### src/rtl/unpack.sv
// unpack: serial line receiver. Hunts for a sync word, then slices the payload into
// output words, MSB-first, and delivers them through a small valid/ready FIFO.
//
// state     | meaning
// ----------+-----------------------------------------------------------
// S_HUNT    | sliding the line through the sync register, waiting for a match
// S_PAYLOAD | locked; collecting payload bits into words and pushing them out
module unpack #(
  parameter int                       SIZE_BIT_PACK   = 1976,
  parameter int                       SIZE_PREAMBLE   = 32,
  parameter logic [SIZE_PREAMBLE-1:0] PREAMBLE        = 32'h1ACF_FC1D,
  parameter int                       MAX_ERR         = 0,
  parameter int                       SIZE_OUTPUT_BIT = 8,
  parameter int                       FIFO_DEPTH      = 4
) (
  input  logic                       i_clk,
  input  logic                       i_reset,
  input  logic                       i_data,
  input  logic                       i_valid,
  output logic [SIZE_OUTPUT_BIT-1:0] o_data,
  output logic                       o_valid,
  input  logic                       i_ready,
  output logic                       o_sop,
  output logic                       o_eop,
  output logic                       o_lock,
  output logic                       o_overflow
);

  localparam int PAYLOAD_BITS = SIZE_BIT_PACK - SIZE_PREAMBLE;
  localparam int W_BIT        = $clog2(PAYLOAD_BITS);
  localparam int W_FILL       = $clog2(SIZE_PREAMBLE + 1);
  localparam int W_SUB        = $clog2(SIZE_OUTPUT_BIT);
  localparam int W_PTR        = $clog2(FIFO_DEPTH);

  localparam logic [W_FILL-1:0] FILL_FULL  = W_FILL'(SIZE_PREAMBLE);
  localparam logic [W_FILL-1:0] MAX_ERR_W  = W_FILL'(MAX_ERR);
  localparam logic [W_BIT-1:0]  LAST_BIT   = W_BIT'(PAYLOAD_BITS - 1);
  localparam logic [W_BIT-1:0]  FIRST_DONE = W_BIT'(SIZE_OUTPUT_BIT - 1);
  localparam logic [W_SUB-1:0]  SUB_LAST   = W_SUB'(SIZE_OUTPUT_BIT - 1);

  typedef enum logic {S_HUNT, S_PAYLOAD} state_t;

  state_t r_state, w_state_next;

  // The oldest sync bit is only ever needed combinationally (it leaves on the
  // next shift), so the register keeps SIZE_PREAMBLE-1 bits.
  logic [SIZE_PREAMBLE-2:0]   r_shreg;
  logic [W_FILL-1:0]          r_fill;
  logic [SIZE_OUTPUT_BIT-2:0] r_word;
  logic [W_BIT-1:0]           r_bit_cnt;

  logic [SIZE_PREAMBLE-1:0]   w_shreg_next;
  logic [SIZE_PREAMBLE-1:0]   w_diff;
  logic [W_FILL-1:0]          w_fill_next;
  logic [W_FILL-1:0]          w_err_cnt;
  logic [SIZE_OUTPUT_BIT-1:0] w_word;
  logic w_hunt_bit, w_pay_bit, w_match, w_last_bit, w_word_done, w_sop, w_eop;

  logic [SIZE_OUTPUT_BIT-1:0] r_mem_data [FIFO_DEPTH];
  logic [FIFO_DEPTH-1:0]      r_mem_sop, r_mem_eop;
  logic [W_PTR:0]             r_wr_ptr, r_rd_ptr;
  logic                       r_overflow;
  logic w_empty, w_full, w_pop, w_push, w_drop;

  assign w_hunt_bit   = i_valid && (r_state == S_HUNT);
  assign w_pay_bit    = i_valid && (r_state == S_PAYLOAD);
  assign w_shreg_next = {r_shreg, i_data};
  assign w_fill_next  = (r_fill == FILL_FULL) ? r_fill : r_fill + 1'b1;
  assign w_diff       = w_shreg_next ^ PREAMBLE;

  // Hamming distance between the candidate window and the sync word.
  always_comb begin
    w_err_cnt = '0;
    for (int i = 0; i < SIZE_PREAMBLE; i++) w_err_cnt = w_err_cnt + W_FILL'(w_diff[i]);
  end

  assign w_match     = w_hunt_bit && (w_fill_next == FILL_FULL) && (w_err_cnt <= MAX_ERR_W);
  assign w_last_bit  = w_pay_bit && (r_bit_cnt == LAST_BIT);
  assign w_word_done = w_pay_bit && (r_bit_cnt[W_SUB-1:0] == SUB_LAST);
  assign w_word      = {r_word, i_data};
  assign w_sop       = (r_bit_cnt == FIRST_DONE);
  assign w_eop       = (r_bit_cnt == LAST_BIT);

  // State register.
  always_ff @(posedge i_clk or posedge i_reset) begin
    if (i_reset) r_state <= S_HUNT;
    else         r_state <= w_state_next;
  end

  // Next-state logic.
  always_comb begin
    w_state_next = r_state;
    case (r_state)
      S_HUNT:    if (w_match)    w_state_next = S_PAYLOAD;
      S_PAYLOAD: if (w_last_bit) w_state_next = S_HUNT;
      default:   w_state_next = S_HUNT;
    endcase
  end

  // FSM outputs.
  always_comb begin
    o_lock = (r_state == S_PAYLOAD);
  end

  // Sync search register; wiped at packet end so the next hunt starts from scratch.
  always_ff @(posedge i_clk or posedge i_reset) begin
    if (i_reset) begin
      r_shreg <= '0;
      r_fill  <= '0;
    end else if (w_last_bit) begin
      r_shreg <= '0;
      r_fill  <= '0;
    end else if (w_hunt_bit) begin
      r_shreg <= w_shreg_next[SIZE_PREAMBLE-2:0];
      r_fill  <= w_fill_next;
    end
  end

  // Payload word assembly and bit position within the packet.
  always_ff @(posedge i_clk or posedge i_reset) begin
    if (i_reset) begin
      r_word    <= '0;
      r_bit_cnt <= '0;
    end else if (w_pay_bit) begin
      r_word    <= w_word[SIZE_OUTPUT_BIT-2:0];
      r_bit_cnt <= w_last_bit ? '0 : r_bit_cnt + 1'b1;
    end
  end

  assign w_empty = (r_wr_ptr == r_rd_ptr);
  assign w_full  = (r_wr_ptr[W_PTR] != r_rd_ptr[W_PTR]) &&
                   (r_wr_ptr[W_PTR-1:0] == r_rd_ptr[W_PTR-1:0]);
  assign w_pop   = !w_empty && i_ready;
  assign w_push  = w_word_done && (!w_full || w_pop);
  assign w_drop  = w_word_done && w_full && !w_pop;

  // Output FIFO storage and pointers; a pop frees a slot for a same-edge push.
  always_ff @(posedge i_clk or posedge i_reset) begin
    if (i_reset) begin
      for (int i = 0; i < FIFO_DEPTH; i++) r_mem_data[i] <= '0;
      r_mem_sop  <= '0;
      r_mem_eop  <= '0;
      r_wr_ptr   <= '0;
      r_rd_ptr   <= '0;
      r_overflow <= 1'b0;
    end else begin
      if (w_push) begin
        r_mem_data[r_wr_ptr[W_PTR-1:0]] <= w_word;
        r_mem_sop[r_wr_ptr[W_PTR-1:0]]  <= w_sop;
        r_mem_eop[r_wr_ptr[W_PTR-1:0]]  <= w_eop;
        r_wr_ptr <= r_wr_ptr + 1'b1;
      end
      if (w_pop) r_rd_ptr <= r_rd_ptr + 1'b1;
      r_overflow <= w_drop;
    end
  end

  // Head-of-FIFO presentation, forced to zero when empty.
  always_comb begin
    o_valid    = !w_empty;
    o_data     = w_empty ? '0 : r_mem_data[r_rd_ptr[W_PTR-1:0]];
    o_sop      = !w_empty && r_mem_sop[r_rd_ptr[W_PTR-1:0]];
    o_eop      = !w_empty && r_mem_eop[r_rd_ptr[W_PTR-1:0]];
    o_overflow = r_overflow;
  end

endmodule

### config.mk
export PLATFORM = ihp-sg13g2
export DESIGN_NAME = unpack
export DESIGN_NICKNAME = d
export VERILOG_FILES = /design/src/rtl/unpack.sv
export SDC_FILE = /design/constraint.sdc
export NUM_CORES = 1
export LEC_CHECK = 0
export ABC_AREA = 0
export BUFFER_PORTS_ARGS = -buffer_cell sg13g2_buf_2
export CELL_PAD_IN_SITES_DETAIL_PLACEMENT = 0
export CELL_PAD_IN_SITES_GLOBAL_PLACEMENT = 2
export CORE_MARGIN = 25
export CORE_UTILIZATION = 40
export CTS_CLUSTER_DIAMETER = 40
export DETAILED_ROUTE_END_ITERATION = 6
export PLACE_DENSITY_LB_ADDON = 0.1
export SYNTH_ARGS = -nofsm -noshare
export SYNTH_HDL_FRONTEND = slang
export SYNTH_SLANG_ARGS = --single-unit
### constraint.sdc
create_clock -name i_clk -period 2.25 [get_ports i_clk]
set_input_delay 0.45 -clock i_clk [delete_from_list [all_inputs] [get_ports i_clk]]
set_output_delay 0.45 -clock i_clk [all_outputs]
set_load 0.01 [all_outputs]
==> results of run 1 <==
-- worst max path at each step --
stage / startpoint / to / slack, ns / depth (start not counted)
floorplan: i_reset / o_lock / 0.69 / 1
global placement: i_valid / r_mem_data[19] / 0.53 / 7
detailed placement: i_valid / r_mem_data[18] / 0.48 / 7
CTS: r_rd_ptr[0] / o_data[0] / 0.38 / 6
global route: r_rd_ptr[0] / o_data[0] / 0.24 / 6
finish: r_rd_ptr[0] / o_data[0] / 0.44 / 6
-- state kept, by name, indices dropped and copies added (netlist names), 3 cells and up --
| signal | count |
|---|---|
| r_shreg | 31 |
| r_word | 7 |
| r_wr_ptr | 3 |
| r_mem_eop | 4 |
| r_mem_sop | 4 |
| r_fill | 6 |
| r_bit_cnt | 11 |
| r_rd_ptr | 3 |
| r_mem_data | 32 |
-- critical path, delay by kind of cell (launching register included) --
family	cells	cell delay (ns)
xor+xnor	1	0.13
buf+inv	2	0.28
flops	1	0.30
simple gates	3	0.36
-- through the flow --
stage,hold slack [ns],power [W],utilization (%)
after floorplan,0.260,0.00339,-
after global placement,0.275,0.00350,41.1
after detailed placement,0.273,0.00351,41.1
after CTS,0.281,0.00514,44.6
after global routing,0.299,0.00527,44.6
final,0.277,0.00509,44.6
-- power by group through the flow --
stage                     Clock [W]  Combinational (W)  Sequential [W]
after floorplan                   0           0.000639         0.00275
after global placement            0           0.000674         0.00283
after detailed placement          0           0.000677         0.00283
after CTS                   0.00165           0.000682         0.00281
after global routing        0.00171           0.000733         0.00282
final                       0.00161           0.000671         0.00280
-- layout make-up --
cell class	instances	area, um2	area share (%)
inverter	10	56.2	0.549
timing repair buffer	63	513	5.01
multi-input combinational	321	3840	37.4
sequential	103	5050	49.2
clock inverter	9	49.0	0.478
clock buffer	17	749	7.31
-- synthesized netlist by cell type --
library cell | number | area [um2]
sg13g2_buf_1 | 14 | 102
sg13g2_buf_4 | 11 | 160
sg13g2_a21oi_1 | 2 | 18.1
sg13g2_mux4_1 | 10 | 381
sg13g2_and4_1 | 3 | 43.5
sg13g2_a22oi_1 | 4 | 43.4
sg13g2_a221oi_1 | 2 | 29.0
sg13g2_o21ai_1 | 46 | 417
sg13g2_or4_1 | 2 | 29.0
sg13g2_nand4_1 | 6 | 65.3
sg13g2_or2_1 | 8 | 72.6
sg13g2_and2_1 | 14 | 127
sg13g2_mux2_2 | 9 | 180
sg13g2_xnor2_1 | 27 | 392
sg13g2_nor4_1 | 6 | 65.3
sg13g2_nor2b_2 | 1 | 12.7
sg13g2_buf_8 | 4 | 94.3
sg13g2_inv_1 | 10 | 54.4
sg13g2_nand3b_1 | 4 | 50.8
sg13g2_and3_1 | 4 | 50.8
sg13g2_nor3_1 | 6 | 54.4
sg13g2_nor2b_1 | 4 | 36.3
sg13g2_nor2_1 | 14 | 102
sg13g2_a21o_1 | 7 | 88.9
sg13g2_nand2_1 | 69 | 501
sg13g2_nand2b_1 | 7 | 63.5
sg13g2_mux2_1 | 35 | 635
sg13g2_nor2_2 | 2 | 21.8
sg13g2_buf_2 | 7 | 63.5
sg13g2_dfrbpq_1 | 103 | 5050
sg13g2_xor2_1 | 17 | 247
sg13g2_nand3_1 | 12 | 109
-- logic make-up (layout without fill, tap and decap cells) --
family | count (synthesis) | count (layout) | share of synthesized area (%)
mux | 54 | 54 | 12.8
xor+xnor | 44 | 44 | 6.83
buf+inv | 46 | 99 | 5.06
simple gates | 162 | 162 | 15.0
compound gates | 61 | 61 | 6.38
flops | 103 | 103 | 53.9
-- per-layer routing --
layer,track usage [%],wire [um],up-vias
Metal3,7.97,6440,20
Metal2,12.5,8130,1554
Metal4,0,154,0
Metal5,0,0,-
Metal1,-,-,1798
==> results.txt, run 1 <==
----------------------------------------------------
[Routing]
  Wire length reported by the detailed router ... 14700 um
  Via/cell ratio ... 6.45
  Number of routed nets with antenna violations ... 0
  Total via count after detailed routing ... 3372
  DRC violations left ... 0
  Number of DRC markers after the initial detailed-route iteration ... 130
  Drt first pass iters ... 4
  Wire length per cell after detailed routing ... 28.2 um

[Global routing]
  Number of antenna violations at the first check in global routing ... 0
  Global-route wire length before repair ... 23800 um
  Overall Global Routing Usage ... 5.00%
  Remaining Overflow, GRT ... 0
  Number of global-route vias before repair ... 3625
  Pin count of the biggest net entering global routing ... 17

[Finish]
  Most used cells in the layout excluding fill and tap cells ... sg13g2_dfrbpq_1, sg13g2_nand2_1, sg13g2_o21ai_1
  Final instance area ... 0.0102 mm2
  Fill count ... 1348
  Synthesis-to-finish area growth ... 9.56%
  Net count reported at finish ... 521
  Antenna Diode Count ... 0
  Proportion of layout cells with a drive suffix above 1 ... 10.1%
  Most common cell after layout, fill and taps aside ... sg13g2_dfrbpq_1
  Cell Count, Final, Fillers Out ... 523

[Clock network]
  Post-cts repair resize count ... 0
  Clock network latency to the later pin of the worst-skew pair ... 0.30 ns
  Cell at the root of the clock tree ... sg13g2_buf_8
  Register clock-pin slew on the reported worst setup and hold paths ... 0.03 ns
  TritonCTS clock tree ... built
  Post-CTS setup buffer count ... 0
  CTS buffer count ... 17
  H-tree depth reported by CTS ... 4
  Number of hold buffers added after cts ... 0
  Number of buffers between clock root and the deepest sink ... 2
  # clock sinks ... 103

[Run]
  # Max-Cap Violations ... 0

[Min path]
  Critical hold path startpoint ... r_bit_cnt[2]
  Hold EP ... r_bit_cnt[2]
  Min-Delay Path Depth ... 1
  Type of the tightest min-delay check ... flip-flop to flip-flop

[Pwr]
  Combinational group share of total power ... 13.2%
  Power share of the clock group ... 31.7%
  Internal power summed over all cells ... 0.00413 W
  Switching share of power ... 18.8%
  Leakage power total ... 855 nW
  Flop pwr share ... 55.1%
  Total net switching power ... 0.000957 W
  Power per cell area ... 496 mW/mm2
  Worst-case vdd ir drop ... 0.00480 V

[Timing]
  Final worst-path setup slack ... 0.436 ns
  Number of setup violations in the final report ... 0
  Setup repair after global routing missed its margin ... false
  Maximum clock rate ... 551 MHz
  Setup clock skew after layout ... 0.00529 ns
  Tcrit/Tclk final ... 80.6%
  Total Negative Setup Slacks ... 0 ns
  Slew Limit Headroom ... 86.0%
  Number of max-fanout violations in the final report ... 1
  Count of endpoints failing hold in the final timing report ... 0
  Period minus WS final ... 1.81 ns
  Slew at the pin closest to its max-slew limit ... 0.350 ns
  Final slew viol count ... 0

[Synthesis]
  Post-synth net total ... 475
  Seq cells post-synth ... 103
  Sequential cell area fraction in the yosys report ... 53.9%
  Syn avg cell area ... 19.9 um2
  Synth warnings ... 1
  Synthesized instance count ... 470
  Cell variety after synth ... 32
  Netlist area before placement ... 0.00936 mm2

[Status]
  Outcome ... finished with violations
  Failing checks ... max-fanout violations

[Die]
  Effective utilization at floorplan ... 40.7%
  Die boundary height ... 203 um
  TAP cells ... 0
  Io pins ... 18
  Width of the die ... 203 um
  Core Rows ... 40
  Core ar. ... 0.0230 mm2
  Total Die Area ... 0.0412 mm2

[Critical path]
  Critical Path Fanout Max ... 8
  Delay of the slowest critical-path stage ... 0.30 ns
  Cells traversed along the worst timing path ... xor2_1 > nor2_1 > nand2_1 > buf_1 > and2_1 > buf_2
  CP Data Required Time ... 1.80 ns
  Worst Path Arrival ... 1.36 ns
  Worst Setup Path Type ... flip-flop to output port
  Slack of the worst reg-to-reg path ... 0.66 ns
  Register-to-Register Path Depth ... 6
  R2r endpoint ... r_shreg[29]
  Worst setup SP type ... flip-flop
  Type of element capturing the critical path ... output port
  Crit-path slowest cell ... sg13g2_dfrbpq_1
  Reg-to-reg startpoint ... r_bit_cnt[1]

[Place]
  Post-DP HPWL ... 10900 um
  Port bufs ... 17
  Global placement routability congestion ... 0.465
  Worst setup timing slack at the placement stage ... 0.483 ns
  Number of cells after detailed placement ... 497
  Standard cell area after detailed placement ... 0.00945 mm2

----------------------------------------------------
(Power assumes the default switching activity.)
==> inputs of run 2 (changes only) <==
Clock period 2.25 ns to 1.5 ns, I/O delays scaled along.
==> run 2 against run 1 <==
- the flow still finishes with violations (max-fanout violations)
- clock skew increased by 0.021 ns
- die area unchanged
- sequential share of layout area decreased by 2.1 points
- utilization increased by 2.0 points
- clock-buffer cell count unchanged
- clock power increased by 52%
- design area increased by 4.6%
- critical path depth decreased by 1
- wire length increased by 7.3%
- sequential power increased by 49%
- via count increased by 2.8%
- power increased by 55%
- critical endpoint is now o_data[2]
==> results.txt, run 2 (same netlist as run 1, synthesis figures left out) <==
----------------------------------------------------
[Status]
  Outcome ... finished with violations
  Failing checks ... max-fanout violations

[Finish]
  Antenna Diode Count ... 0
  Regs by FF count ... r_mem_data x32, r_shreg x31, r_bit_cnt x11
  Combined area of the multi-input logic cells ... 0.00387 mm2
  Net count reported at finish ... 551
  Max FFs per register ... 32
  Most used cells in the layout excluding fill and tap cells ... sg13g2_dfrbpq_1, sg13g2_nand2_1, sg13g2_buf_1
  Final instance area ... 0.0107 mm2
  Largest register by flop count ... r_mem_data
  Sequential cell area ... 0.00505 mm2
  Synthesis-to-finish area growth ... 14.6%
  Proportion of layout cells with a drive suffix above 1 ... 13.9%
  Fill count ... 1347
  Core Util, Final ... 46.6%
  Most common cell after layout, fill and taps aside ... sg13g2_dfrbpq_1

[Routing]
  Wire length per cell after detailed routing ... 28.6 um
  Number of DRC markers after the initial detailed-route iteration ... 130
  Via/cell ratio ... 6.27
  Wire length reported by the detailed router ... 15800 um
  Number of routed nets with antenna violations ... 0
  Total via count after detailed routing ... 3467
  Drt first pass iters ... 4
  DRC violations left ... 0

[Clock network]
  CTS buffer count ... 17
  TritonCTS clock tree ... built
  # clock sinks ... 103
  Number of hold buffers added after cts ... 0
  Number of buffers between clock root and the deepest sink ... 2
  Cell at the root of the clock tree ... sg13g2_buf_8
  H-tree depth reported by CTS ... 4
  Register clock-pin slew on the reported worst setup and hold paths ... 0.03 ns
  Clock network latency to the later pin of the worst-skew pair ... 0.31 ns

[Timing]
  Post-route worst hold slack ... 0.204 ns
  Tcrit/Tclk final ... 93.6%
  Number of setup violations in the final report ... 0
  Maximum clock rate ... 712 MHz
  Setup clock skew after layout ... 0.0268 ns
  Slew at the pin closest to its max-slew limit ... 0.266 ns
  Slew Limit Headroom ... 89.4%
  Total Negative Setup Slacks ... 0 ns
  Final worst-path setup slack ... 0.0961 ns
  Count of endpoints failing hold in the final timing report ... 0
  Setup repair after global routing missed its margin ... true
  Number of max-fanout violations in the final report ... 1
  Final slew viol count ... 0
  Period minus WS final ... 1.40 ns

[Place]
  Standard cell area after detailed placement ... 0.00975 mm2
  Port bufs ... 17
  Global placement routability congestion ... 0.463
  Worst setup timing slack at the placement stage ... 0.0445 ns
  Post-DP HPWL ... 11800 um

[Critical path]
  Worst setup SP type ... flip-flop
  Count of buffer and inverter cells on the critical path ... 3
  Worst Setup Path Type ... flip-flop to output port
  Cell family contributing the most delay on the critical path ... buffers and inverters
  Cells traversed along the worst timing path ... buf_16 > buf_8 > mux4_1 > and2_1 > buf_2
  Crit-path slowest cell ... sg13g2_mux4_1
  Worst Path Arrival ... 1.10 ns
  CP Data Required Time ... 1.20 ns
  Type of element capturing the critical path ... output port
  Critical Path Fanout Max ... 8
  Delay of the slowest critical-path stage ... 0.23 ns

[Die]
  Total Die Area ... 0.0412 mm2
  Core ar. ... 0.0230 mm2
  Effective utilization at floorplan ... 40.7%
  TAP cells ... 0
  Core Rows ... 40
  Width of the die ... 203 um
  Io pins ... 18
  Die boundary height ... 203 um

[Run]
  # Max-Cap Violations ... 0

[Min path]
  Type of the tightest min-delay check ... input pin to flip-flop

[Global routing]
  Global-route wire length before repair ... 25000 um
  Pin count of the biggest net entering global routing ... 17
  Remaining Overflow, GRT ... 0
  Overall Global Routing Usage ... 5.31%
  Number of antenna violations at the first check in global routing ... 0
  Number of global-route vias before repair ... 3738

[Pwr]
  Leakage power total ... 830 nW
  Power per cell area ... 734 mW/mm2
  Worst-case vdd ir drop ... 0.00593 V

----------------------------------------------------
-- run 2: stage by stage --
step	power [W]	instances
final	0.00787	553
after floorplan	0.00508	470
after CTS	0.00782	545
after detailed placement	0.00534	519
after global placement	0.00532	519
after global routing	0.00816	553
-- run 2: where the power goes --
part	switching, W	internal, W	total (W)
sequential	0.000168	0.00401	0.00418
combinational	0.000537	0.000714	0.00125
clock	0.000824	0.00162	0.00244
-- run 2: area by class of cell --
class | instances | share of cell area (%)
sequential | 103 | 47.1
multi-input combinational | 321 | 36.1
timing repair buffer | 93 | 8.78
clock buffer | 17 | 6.99
inverter | 10 | 0.525
clock inverter | 9 | 0.457
-- run 2: worst paths after layout --
| kind | depth (start not counted) | startpoint | slack [ns] | to |
|---|---|---|---|---|
| hold reg to reg | 1 | r_wr_ptr[2] | 0.29 | r_wr_ptr[2] |
| setup / recovery | 5 | r_rd_ptr[0] | 0.1 | o_data[2] |
| min in group asynchronous | 2 | i_reset | 0.27 | r_mem_data[1] |
| max in group asynchronous | 4 | i_reset | 0.75 | r_shreg[11] |
| hold / removal | 3 | i_ready | 0.20 | r_rd_ptr[1] |
| setup reg to reg | 6 | r_fill[1] | 0.16 | o_lock |
-- run 2: worst min-delay path, stage by stage --
cell and delay, ns:
sg13g2_buf_2 0.08, sg13g2_nand3_1 0.05, sg13g2_xnor2_1 0.05
-- run 2: repair_timing --
action                                  CTS  global route
setup buffers                             0             8
pin swaps                                 1             5
resized for setup                         3            11
cloned                                    0             0
endpoints found under the setup margin    9            22
-- run 2: per-layer routing --
layer	up-vias	global-route usage, %	wire length (um)
Metal1	1859	-	-
Metal2	1594	13.7	9040
Metal3	14	8.11	6700
Metal4	0	0	70
Metal5	-	0	0
==> inputs of run 3 (changes only) <==
Settings changed: SETUP_SLACK_MARGIN set to 0.5.
==> run 3 against run 2 <==
- the run still ends with max-fanout violations unresolved
- maximum frequency is 3.2% higher
- via count increased by 2.9%
- global-route usage is 0.10 points higher
- utilization is 2.8 points higher
- critical path depth is 1 higher
- flip-flop and latch count is the same
- clock-buffer cell count grew 5
- largest cell class unchanged
==> results.txt, run 3 (same netlist as run 1, synthesis figures left out) <==
----------------------------------------------------
[Timing]
  Final slew viol count ... 0
  Slew Limit Headroom ... 90.7%
  Period minus WS final ... 1.36 ns
  Number of max-fanout violations in the final report ... 1
  Setup repair after global routing missed its margin ... true
  Total Negative Setup Slacks ... 0 ns
  Count of endpoints failing hold in the final timing report ... 0
  Maximum clock rate ... 735 MHz
  Number of setup violations in the final report ... 0
  Slew at the pin closest to its max-slew limit ... 0.234 ns
  Setup clock skew after layout ... 0.00979 ns
  Tcrit/Tclk final ... 90.7%

[Finish]
  Synthesis-to-finish area growth ... 21.4%
  Largest register by flop count ... r_mem_data
  Final instance area ... 0.0114 mm2
  Most used cells in the layout excluding fill and tap cells ... sg13g2_dfrbpq_1, sg13g2_nand2_1, sg13g2_buf_1
  Fill count ... 1301
  Max FFs per register ... 32
  Proportion of layout cells with a drive suffix above 1 ... 23.0%
  Sequential cell area ... 0.00507 mm2
  Regs by FF count ... r_mem_data x32, r_shreg x31, r_bit_cnt x11
  Combined area of the multi-input logic cells ... 0.00397 mm2
  Antenna Diode Count ... 0
  Net count reported at finish ... 575
  Core Util, Final ... 49.4%
  Most common cell after layout, fill and taps aside ... sg13g2_dfrbpq_1

[Routing]
  Wire length reported by the detailed router ... 16000 um
  Number of DRC markers after the initial detailed-route iteration ... 182
  Total via count after detailed routing ... 3569
  Number of routed nets with antenna violations ... 0
  Wire length per cell after detailed routing ... 27.4 um
  Drt first pass iters ... 4
  Via/cell ratio ... 6.13
  DRC violations left ... 0

[Status]
  Failing checks ... max-fanout violations
  Outcome ... finished with violations

[Die]
  Die boundary height ... 203 um
  Effective utilization at floorplan ... 40.7%
  Io pins ... 18
  Total Die Area ... 0.0412 mm2
  Core ar. ... 0.0230 mm2
  TAP cells ... 0
  Width of the die ... 203 um
  Core Rows ... 40

[Min path]
  Type of the tightest min-delay check ... input pin to flip-flop
  Critical hold path startpoint ... i_ready

[Pwr]
  Internal power summed over all cells ... 0.00640 W
  Leakage power total ... 807 nW
  Worst-case vdd ir drop ... 0.0117 V
  Power per cell area ... 698 mW/mm2
  Flop pwr share ... 52.8%
  Total net switching power ... 0.00153 W
  Combinational group share of total power ... 15.9%
  Switching share of power ... 19.3%
  Power share of the clock group ... 31.2%

[Global routing]
  Remaining Overflow, GRT ... 0
  Global-route wire length before repair ... 25800 um
  Overall Global Routing Usage ... 5.41%
  Pin count of the biggest net entering global routing ... 17
  Number of antenna violations at the first check in global routing ... 0
  Number of global-route vias before repair ... 3873

[Critical path]
  Critical Path Start ... r_rd_ptr[0]
  Type of element capturing the critical path ... output port
  Critical Path Fanout Max ... 7
  CP Data Required Time ... 1.20 ns
  Worst Path Arrival ... 1.06 ns
  Worst Setup Path Type ... flip-flop to output port
  Reg-to-reg startpoint ... r_rd_ptr[0]
  Worst setup SP type ... flip-flop

[Clock network]
  Cell at the root of the clock tree ... sg13g2_buf_8
  TritonCTS clock tree ... built
  # clock sinks ... 103
  Clock network latency to the later pin of the worst-skew pair ... 0.30 ns
  Register clock-pin slew on the reported worst setup and hold paths ... 0.03 ns
  Number of buffers between clock root and the deepest sink ... 2
  CTS buffer count ... 17
  H-tree depth reported by CTS ... 4

[Place]
  Post-DP HPWL ... 11300 um
  Port bufs ... 17
  Standard cell area after detailed placement ... 0.00968 mm2
  Global placement routability congestion ... 0.458

[Run]
  # Max-Cap Violations ... 0

----------------------------------------------------
[run 3: cell count changes in the layout (fill, tap and decap cells not counted), moves of 6 or more]
cell | previous run | this run
sg13g2_dfrbpq_2 | 2 | 13
sg13g2_buf_2 | 25 | 31
sg13g2_buf_8 | 10 | 21
sg13g2_dfrbpq_1 | 101 | 90
sg13g2_buf_1 | 53 | 62
sg13g2_nor2_2 | 2 | 10
sg13g2_nor2_1 | 14 | 6
[run 3: what timing repair did]
item,4_1_cts,5_1_grt
hold buffers,0,0
endpoints found under the setup margin,97,101
setup buffers,41,5
resized for setup,59,18
pin swaps,27,11
[run 3: worst max-delay path, cell delays in order (launching register included)]
cell	delay, ns
sg13g2_dfrbpq_2	0.20
sg13g2_xor2_1	0.11
sg13g2_nor2_1	0.09
sg13g2_nand2_2	0.08
sg13g2_buf_4	0.11
sg13g2_and2_1	0.08
sg13g2_buf_2	0.08
[run 3: final timing paths]
kind	slack [ns]	end	depth (start not counted)
max reg2reg	0.25	r_mem_data[25]	8
max in group asynchronous	0.82	r_mem_data[21]	4
max	0.14	o_data[1]	6
min reg2reg	0.29	r_rd_ptr[2]	1
min in group asynchronous	0.24	r_mem_data[10]	2
min	0.22	r_rd_ptr[0]	3
[run 3: area by class of cell]
cell class | instances | area share (%)
Timing Repair Buffer | 117 | 12.5
Clock buffer | 22 | 6.92
Clock inverter | 9 | 0.431
Multi-Input combinational cell | 321 | 34.9
Inverter | 10 | 0.591
Sequential cell | 103 | 44.6
[run 3: per-layer routing]
metal / up-vias / GRT usage [%] / wire, um
Metal4: 0 / 0 / 156
Metal2: 1621 / 13.9 / 9000
Metal3: 33 / 8.38 / 6800
Metal1: 1915 / - / -
Metal5: - / 0 / 0
[run 3: power groups by stage]
| stage | combinational, W | clock, W | sequential [W] |
|---|---|---|---|
| after floorplan | 0.00105 | 0 | 0.00413 |
| after global placement | 0.00110 | 0 | 0.00421 |
| after detailed placement | 0.00111 | 0 | 0.00421 |
| after CTS | 0.00125 | 0.00253 | 0.00419 |
| after global routing | 0.00137 | 0.00264 | 0.00421 |
| final | 0.00127 | 0.00248 | 0.00419 |
[run 3: stage by stage]
step	total power [W]	hold slack [ns]	std cells	setup slack (ns)
global placement	0.00531	0.277	505	0.148
detailed placement	0.00532	0.282	505	0.144
CTS	0.00797	0.194	577	0.108
floorplan	0.00517	0.260	470	0.287
finish	0.00793	0.218	582	0.140
global route	0.00823	0.198	582	0.0605
